--- src/rtl/generador_operandos_pkg.sv ---
// Shared types and constants for the operand generator: FSM states, LFSR geometry and default seed.
package gen_pkg;

  typedef enum logic [2:0] {
    ST_IDLE,
    ST_LOAD,
    ST_WAIT,
    ST_SAMPLE,
    ST_DONE
  } state_t;

  localparam int              LFSR_W           = 16;
  localparam logic [LFSR_W-1:0] LFSR_TAPS      = 16'hB400;
  localparam logic [LFSR_W-1:0] GEN_DEFAULT_SEED = 16'hACE1;

  // Feedback is the XOR of bits 15, 13, 12 and 10, shifted into bit 0.
  function automatic logic [LFSR_W-1:0] lfsr_next(input logic [LFSR_W-1:0] v);
    return {v[LFSR_W-2:0], ^(v & LFSR_TAPS)};
  endfunction

endpackage

--- src/rtl/generador_operandos_if.sv ---
// Bus between the operand generator (master) and the comparator under test (slave).
// Carries the optional err flag when GEN_EQ_CHECK_EN is defined.
interface generador_operandos_if;

  logic       start;
  logic       q;
  logic [7:0] A;
  logic [7:0] B;
  logic       busy;
  logic       done;
  logic [7:0] gt_count;
`ifdef GEN_EQ_CHECK_EN
  logic       err;
`endif

`ifdef GEN_EQ_CHECK_EN
  modport master (input start, input q, output A, output B, output busy,
                  output done, output gt_count, output err);
  modport slave  (output start, output q, input A, input B, input busy,
                  input done, input gt_count, input err);
`else
  modport master (input start, input q, output A, output B, output busy,
                  output done, output gt_count);
  modport slave  (output start, output q, input A, input B, input busy,
                  input done, input gt_count);
`endif

endinterface

--- src/rtl/generador_operandos_gen_lfsr16.sv ---
// 16-bit Fibonacci LFSR with synchronous reload to the seed and single-step advance.
module gen_lfsr16
  import gen_pkg::*;
#(
  parameter logic [LFSR_W-1:0] SEED = GEN_DEFAULT_SEED
) (
  input  logic              clk,
  input  logic              rst_n,
  input  logic              i_load,
  input  logic              i_step,
  output logic [LFSR_W-1:0] o_value
);

  // An all-zero state would lock the LFSR, so a zero seed becomes 1.
  localparam logic [LFSR_W-1:0] SEED_EFF = (SEED == '0) ? {{(LFSR_W-1){1'b0}}, 1'b1} : SEED;

  logic [LFSR_W-1:0] r_lfsr;

  always_ff @(posedge clk or negedge rst_n) begin
    if (!rst_n) begin
      r_lfsr <= SEED_EFF;
    end else if (i_load) begin
      r_lfsr <= SEED_EFF;
    end else if (i_step) begin
      r_lfsr <= lfsr_next(r_lfsr);
    end
  end

  assign o_value = r_lfsr;

endmodule

--- src/rtl/generador_operandos.sv ---
// Operand generator: drives NUM_VECT pseudo-random A/B pairs to a comparator and counts q==1.
// Optional build macro GEN_EQ_CHECK_EN adds a sticky err flag comparing q against (A>B).
module generador_operandos
  import gen_pkg::*;
#(
  parameter int                NUM_VECT = 16,
  parameter int                LAT      = 1,
  parameter logic [LFSR_W-1:0] SEED     = GEN_DEFAULT_SEED
) (
  input logic                   clk,
  input logic                   rst_n,
  generador_operandos_if.master bus
);

  localparam logic [2:0] CNT_LAST = 3'(LAT - 1);
  localparam logic [7:0] IDX_LAST = 8'(NUM_VECT - 1);

  state_t            r_state;
  state_t            w_next;
  logic [7:0]        r_idx;
  logic [2:0]        r_cnt;
  logic [7:0]        r_a;
  logic [7:0]        r_b;
  logic [7:0]        r_gt;
  logic [LFSR_W-1:0] w_lfsr;
  logic              w_accept;
  logic              w_step;

  assign w_accept = (r_state == ST_IDLE) && bus.start;
  assign w_step   = (r_state == ST_SAMPLE);

  gen_lfsr16 #(.SEED(SEED)) u_lfsr (
    .clk     (clk),
    .rst_n   (rst_n),
    .i_load  (w_accept),
    .i_step  (w_step),
    .o_value (w_lfsr)
  );

  always_ff @(posedge clk or negedge rst_n) begin
    if (!rst_n) begin
      r_state <= ST_IDLE;
    end else begin
      r_state <= w_next;
    end
  end

  always_comb begin
    w_next = r_state;
    case (r_state)
      ST_IDLE:   if (bus.start) w_next = ST_LOAD;
      ST_LOAD:   w_next = (LAT > 1) ? ST_WAIT : ST_SAMPLE;
      ST_WAIT:   if (r_cnt == CNT_LAST) w_next = ST_SAMPLE;
      ST_SAMPLE: w_next = (r_idx == IDX_LAST) ? ST_DONE : ST_LOAD;
      ST_DONE:   w_next = ST_IDLE;
      default:   w_next = ST_IDLE;
    endcase
  end

  always_comb begin
    bus.busy = (r_state != ST_IDLE);
    bus.done = (r_state == ST_DONE);
  end

  // Operands only change on the LOAD exit edge, so they stay stable for the whole window.
  always_ff @(posedge clk or negedge rst_n) begin
    if (!rst_n) begin
      r_idx <= '0;
      r_cnt <= '0;
      r_a   <= '0;
      r_b   <= '0;
      r_gt  <= '0;
    end else begin
      case (r_state)
        ST_IDLE: begin
          if (bus.start) begin
            r_idx <= '0;
            r_cnt <= '0;
            r_gt  <= '0;
          end
        end
        ST_LOAD: begin
          r_a   <= w_lfsr[15:8];
          r_b   <= w_lfsr[7:0];
          r_cnt <= 3'd1;
        end
        ST_WAIT: begin
          r_cnt <= r_cnt + 3'd1;
        end
        ST_SAMPLE: begin
          r_gt  <= r_gt + {7'd0, bus.q};
          r_idx <= r_idx + 8'd1;
        end
        default: begin
        end
      endcase
    end
  end

  assign bus.A        = r_a;
  assign bus.B        = r_b;
  assign bus.gt_count = r_gt;

`ifdef GEN_EQ_CHECK_EN
  logic r_err;

  always_ff @(posedge clk or negedge rst_n) begin
    if (!rst_n) begin
      r_err <= 1'b0;
    end else if (w_accept) begin
      r_err <= 1'b0;
    end else if ((r_state == ST_SAMPLE) && (bus.q != (r_a > r_b))) begin
      r_err <= 1'b1;
    end
  end

  assign bus.err = r_err;
`endif

endmodule

--- src/flat_wrapper.sv ---
// flat-port wrapper written by rule: the top's interface ports become plain ports
module generador_operandos_flat import gen_pkg::*;
#(
  parameter int                NUM_VECT = 16,
  parameter int                LAT      = 1,
  parameter logic [LFSR_W-1:0] SEED     = GEN_DEFAULT_SEED
)
  (clk, rst_n, bus_start, bus_q, bus_A, bus_B, bus_busy, bus_done, bus_gt_count);
  generador_operandos_if bus_i ();
  input logic clk;
  input logic rst_n;
  input wire logic [$bits(bus_i.start)-1:0] bus_start;
  input wire logic [$bits(bus_i.q)-1:0] bus_q;
  output wire logic [$bits(bus_i.A)-1:0] bus_A;
  output wire logic [$bits(bus_i.B)-1:0] bus_B;
  output wire logic [$bits(bus_i.busy)-1:0] bus_busy;
  output wire logic [$bits(bus_i.done)-1:0] bus_done;
  output wire logic [$bits(bus_i.gt_count)-1:0] bus_gt_count;
  assign bus_i.start = bus_start;
  assign bus_i.q = bus_q;
  assign bus_A = bus_i.A;
  assign bus_B = bus_i.B;
  assign bus_busy = bus_i.busy;
  assign bus_done = bus_i.done;
  assign bus_gt_count = bus_i.gt_count;
  generador_operandos #(.NUM_VECT(NUM_VECT), .LAT(LAT), .SEED(SEED)) u_core (.clk(clk), .rst_n(rst_n), .bus(bus_i));
endmodule
--- config.mk ---
export PLATFORM = ihp-sg13g2
export DESIGN_NAME = generador_operandos_flat
export DESIGN_NICKNAME = d
export VERILOG_FILES = /design/src/rtl/generador_operandos_pkg.sv /design/src/rtl/generador_operandos_if.sv /design/src/rtl/generador_operandos_gen_lfsr16.sv /design/src/rtl/generador_operandos.sv /design/src/flat_wrapper.sv
export SDC_FILE = /design/constraint.sdc
export NUM_CORES = 1
export LEC_CHECK = 0
export BUFFER_PORTS_ARGS = -buffer_cell sg13g2_buf_2
export CAP_MARGIN = 10
export CORE_MARGIN = 20
export CORE_UTILIZATION = 57
export CTS_CLUSTER_DIAMETER = 200
export CTS_CLUSTER_SIZE = 6
export DETAILED_ROUTE_END_ITERATION = 10
export MAX_ROUTING_LAYER = Metal4
export PLACE_DENSITY = 0.81
export SETUP_SLACK_MARGIN = 0.15
export SLEW_MARGIN = 30
export SYNTH_ARGS = -nofsm -noshare
export SYNTH_HDL_FRONTEND = slang
export SYNTH_SLANG_ARGS = --single-unit
--- constraint.sdc ---
create_clock -name clk -period 1.1 [get_ports clk]
set_input_delay 0.11 -clock clk [delete_from_list [all_inputs] [get_ports clk]]
set_output_delay 0.11 -clock clk [all_outputs]
set_load 0.03 [all_outputs]
==> After elaboration in Yosys (flattened, before gate mapping) <==
Cells that the tools add are included.
{ "word_totals": {"regBits": 54, "input_bits": 4, "out_inout_bits": 26, "word_cells": 39} }
{ "classes": {"addsub": 3, "eq_ne": 7, "n_mux": 11, "reduce_logical": 11} }
{ "op_table": {"columns": ["op", "count"], "rows": [
  ["$mux 16", 2],
  ["$pmux 8 s2", 2],
  ["$reduce_xor 16->1", 1],
  ["$mux 3", 4],
  ["$pmux 3 s4", 1],
  ["$pmux 3 s3", 1],
  ["$add 8x1->8", 1],
  ["$add 8x1->8 const B", 1],
  ["$eq 8x4->1 const B", 1],
  ["$mux 8", 1],
  ["$eq 3x2->1 const B", 2],
  ["$logic_not 3->1", 2],
  ["$reduce_and 2->1", 3],
  ["$reduce_bool 3->1", 2],
  ["$reduce_bool 2->1", 2],
  ["$add 3x1->3 const B", 1],
  ["$eq 3x1->1 const B", 1],
  ["$eq 3x3->1 const B", 1],
  ["$ne 2x1->1 const B", 1],
  ["$ne 2x2->1 const B", 1],
  ["$logic_and 1x1->1", 1]
]} }

==> Logic depth before layout (Yosys ltp) <==
{ "logic_depth": {"word_depth": 3, "mapped_depth": 7, "depth_no_buf": 4} }

==> Hierarchy <==
A second synthesis with hierarchy kept.
{ "unflattened": {"hier_cells": 245, "area_unflattened_um2": 4537.6} }
{ "modules_own_cells": {"columns": ["mod", "instances", "cells_each", "area_each_um2", "seq_area_each_um2"], "rows": [
  ["generador_operandos", 1, 166, 3224.0, 1861.6],
  ["gen_lfsr16", 1, 79, 1313.6, 783.8]
]} }

==> Worst setup path after synthesis <==
No wires, ideal clock.
{ "synth_timing": {"path_type": "register to register", "from": "register u_core.r_state[1]", "to": "register u_core.r_gt[7], in the netlist u_core.bus.gt_count[7]", "setup_time_ns": 0.118, "t_arrival_ns": 0.897, "required_ns": 0.982, "slack_ns": 0.085, "stages_incl_launch_ff": 6, "n_path_buf": 1, "period_less_slack_ns": 1.015, "path_cell_list": "dfrbpq_1 -> buf_8 -> nand3b_1 -> nor4_2 -> nand3_1 -> mux2_1"} }
{ "synth_between": {"elab_chain_len": 3, "word_cells_on_any_way": 6, "classes_between": "eq/ne: 2; mux: 1; reduce/logical: 3"} }
{ "synth_lines": {"columns": ["item", "line_no", "rtl"], "rows": [
  ["start, declared", "generador_operandos.sv:18", "state_t r_state;"],
  ["start signal, assigned", "generador_operandos.sv:44", "r_state <= w_next;"],
  ["$eq 3x2->1 or $logic_not 3->1 (tied branches)", "generador_operandos.sv:74", "case (r_state)"],
  ["$reduce_bool 2->1 (no line) or $ne 2x2->1 (tied branches)", null, null],
  ["$reduce_and 2->1 (no line)", null, null],
  ["end signal, assigned", "generador_operandos.sv:91", "r_gt <= r_gt + {7'd0, bus.q};"],
  ["end, declared", "generador_operandos.sv:24", "logic [7:0] r_gt;"]
]} }
Parallel ways exist; a longest one is shown, timed or not.
A chain may end at the register's enable or synchronous reset.

==> Worst setup path after layout <==
{ "layout_timing": {"from": "register u_core.r_state[2]", "to": "register u_core.r_idx[2]"} }
{ "layout_between": {"elab_chain_len": 3, "word_cells_on_any_way": 6, "classes_between": "eq/ne: 2; mux: 1; reduce/logical: 3"} }
{ "layout_lines": {"columns": ["item", "line_no", "rtl"], "rows": [
  ["$eq 3x2->1 or $logic_not 3->1 (tied branches)", "generador_operandos.sv:74", null],
  ["$reduce_bool 2->1 (no line) or $ne 2x2->1 (tied branches)", null, null],
  ["$reduce_and 2->1 (no line)", null, null],
  ["end signal, assigned", "generador_operandos.sv:92", "r_idx <= r_idx + 8'd1;"],
  ["end, declared", "generador_operandos.sv:20", "logic [7:0] r_idx;"]
]} }
Parallel ways exist; a longest one is shown, timed or not.

==> impl_metrics.json <==
{
  "cpMostUsedCell": "o21ai_1",
  "clock_sinks": 54,
  "start_util": 0.608,
  "reg2reg_from": "u_core.r_state[2]",
  "vias": 1979,
  "grt_max_degree": 9,
  "rsz0062_at_grt": "true",
  "cpMaxStageDelayCell": "dfrbpq_2",
  "crit_chain": "buf_8 -> nor2b_2 -> buf_1 -> a22oi_1 -> buf_2 -> o21ai_1 -> o21ai_1",
  "rows": 22,
  "drive_above_1_share": 0.315,
  "htreeDepth": 3,
  "max_freq_mhz": 1000,
  "synthFlopType": "dfrbpq_1",
  "max-slew-margin-rel": 0.915,
  "arrival_ns": 1.11,
  "wl_metal4_um": 283,
  "globalplace.congestion": 0.603,
  "port_buffers": 29,
  "synthTopCellsByCount": "54 x dfrbpq_1, 33 x nand2_1, 30 x nor2_1",
  "power.density_nw_per_um2": 1470,
  "slew_violations": 0,
  "grtUsageTotal": 0.0896,
  "synthesis.nets": 241,
  "tns_ns": 0,
  "worstMarginPinSlew_ns": 0.212,
  "setup.worst_path.end": "u_core.r_idx[2]",
  "cp.depth": 7,
  "fin_nets": 331,
  "reg2reg_to": "u_core.r_idx[2]",
  "max_cap_violations": 0,
  "status": "finished clean",
  "cpPeakStageDelay_ns": 0.20,
  "cts_buffers": 9,
  "period_share": 0.906,
  "path_buf_inv": 3,
  "yosysTopAreaCell": "dfrbpq_1",
  "ant_nets": 0,
  "cp_max_fo": 5,
  "whs_ns": 0.0977,
  "die_x_um": 128,
  "drv_fanout": 0,
  "yosysTopAreaCellShare": 0.596,
  "antenna_found_initial": 0,
  "power.leakage_uw": 0.151,
  "cts_tree": "done",
  "drt_iter0_drc": 106,
  "vdd_drop_max_mv": 10.2,
  "wl_metal3_um": 3140,
  "ys_ff_latch": 54,
  "fill_cells": 288,
  "routed_wirelength_um": 7850,
  "yosysWarnings": 1,
  "cts-root-buf": "buf_4",
  "yosysSeqAreaShare": 0.596,
  "areaGrowthSynthToFinish_pct": 26.7,
  "grt_pass1_vias": 1901,
  "crit_path_end_kind": "flop",
  "metal2_length_um": 4420,
  "avgSynthCellArea_sq_um": 18.7,
  "critical-path-top-delay-family": "buffers and inverters",
  "setup_viol": 0,
  "grt_pass1_wl_um": 11700,
  "io_pins": 30,
  "hold_viol_final": 0,
  "dieArea_sq_um": 16400,
  "min-delay-path-class": "input port to asynchronous set/reset pin",
  "r2r_cells": 7,
  "ff2ff_setup_slack_ns": 0.10,
  "cp.required_ns": 1.21,
  "gr-total-overflow": 0,
  "clk_latency_ns": 0.23,
  "critPathLaunchType": "flop",
  "syn_area_sq_um": 4440,
  "route.detailed.wl_per_inst_um": 24.0,
  "antennaDiodeCount": 0,
  "synth_cell_type_count": 29,
  "skew_ns": 0.00639,
  "first_pass_iters": 4,
  "dp_hpwl_um": 5490,
  "cts_buffer_depth": 2,
  "routed_via_density": 6.05,
  "core_sq_um": 7300,
  "nWellTaps": 0,
  "cts_hold_buf": 0,
  "min_period_ns": 0.997,
  "startpoint": "u_core.r_state[2]",
  "drc": 0,
  "syn_inst": 237,
  "yosys-top-cells-area": "dfrbpq_1 60%, mux2_1 5.7%, nand2_1 5.4%",
  "crit_type": "flop to flop",
  "power_uw": 8240,
  "fp.dieH_um": 128,
  "clk_pin_slew_ns": 0.05,
  "yosysMostFrequentCell": "dfrbpq_1"
}
-- sequential cells by signal (all words and copies together), names as in the netlist --
register / flops
u_core.bus.A: 8
u_core.bus.B: 8
u_core.bus.gt_count: 8
u_core.r_cnt: 3
u_core.r_idx: 8
u_core.r_state: 3
u_core.u_lfsr.o_value: 16
-- placed cells by master, fill, tap and decap left out, types with 3 or more instances in the layout --
master / Yosys / final
nand2_2: 0 / 8
nor2_2: 1 / 10
mux2_1: 14 / 14
a21oi_1: 13 / 10
dfrbpq_2: 0 / 5
a21oi_2: 0 / 3
buf_4: 0 / 11
dfrbpq_1: 54 / 49
buf_16: 0 / 4
o21ai_1: 21 / 21
nand2_1: 33 / 25
buf_2: 3 / 42
nor3_1: 5 / 3
nand3_1: 5 / 5
a221oi_1: 6 / 6
inv_1: 8 / 9
buf_8: 2 / 9
xnor2_1: 6 / 6
and2_1: 5 / 3
a22oi_1: 3 / 3
nor2_1: 30 / 21
buf_1: 8 / 35
-- cell families after synthesis --
group,after synthesis,synth area share
AO/OA/AOI/OAI,45,0.102
XOR/XNOR,8,0.0262
AND/OR/NAND/NOR,94,0.177
flip-flops,54,0.596
buffers and inverters,22,0.0413
multiplexers,14,0.0572
-- what timing repair did --
item,CTS,global route
endpoints found under the setup margin,43,44
pin swaps,8,20
setup buffers,9,18
gates resized for setup,24,44
-- power breakdown --
| part | internal (uW) | switching [uW] |
|---|---|---|
| logic | 1690 | 1620 |
| clock network | 307 | 401 |
| registers | 3810 | 414 |
-- through the flow --
stage | instances | cell area (sq um) | setup WS, ns | utilization
after floorplan | 237 | 4440 | 0.0958 | -
after global placement | 289 | 4890 | 0.115 | 0.669
after detailed placement | 289 | 4890 | 0.0518 | 0.669
after CTS | 309 | 5190 | 0.133 | 0.711
after global routing | 327 | 5620 | 0.0546 | 0.770
final | 327 | 5620 | 0.103 | 0.770
-- cell type report --
type	count	area, sq um	share of cell area
Timing Repair Buffer	92	1060	0.188
Multi-Input combinational cell	161	1720	0.305
Clock inverter	2	10.9	0.00194
Sequential cell	54	2650	0.472
Inverter	9	52.6	0.00936
Clock buffer	9	131	0.0232
-- metal layers --
metal	vias up	share of wire	global-route usage
Metal3	48	0.40	0.0937
Metal5	-	0	-
Metal4	0	0.036	0
Metal1	1032	-	-
Metal2	899	0.56	0.174
-- worst min path at each step --
stage	from	to	slack [ns]	cells after the start
5_1_grt	rst_n	u_core.bus.gt_count[4]	0.08	1
2_1_floorplan	rst_n	u_core.bus.A[0]	0.21	0
6_report	rst_n	u_core.bus.gt_count[4]	0.1	1
3_5_place_dp	u_core.bus.A[3]	u_core.bus.A[3]	0.28	2
4_1_cts	rst_n	u_core.bus.gt_count[4]	0.1	1
3_3_place_gp	u_core.bus.B[6]	u_core.bus.B[6]	0.27	2
Note: power is estimated with default switching activity, not from simulation.
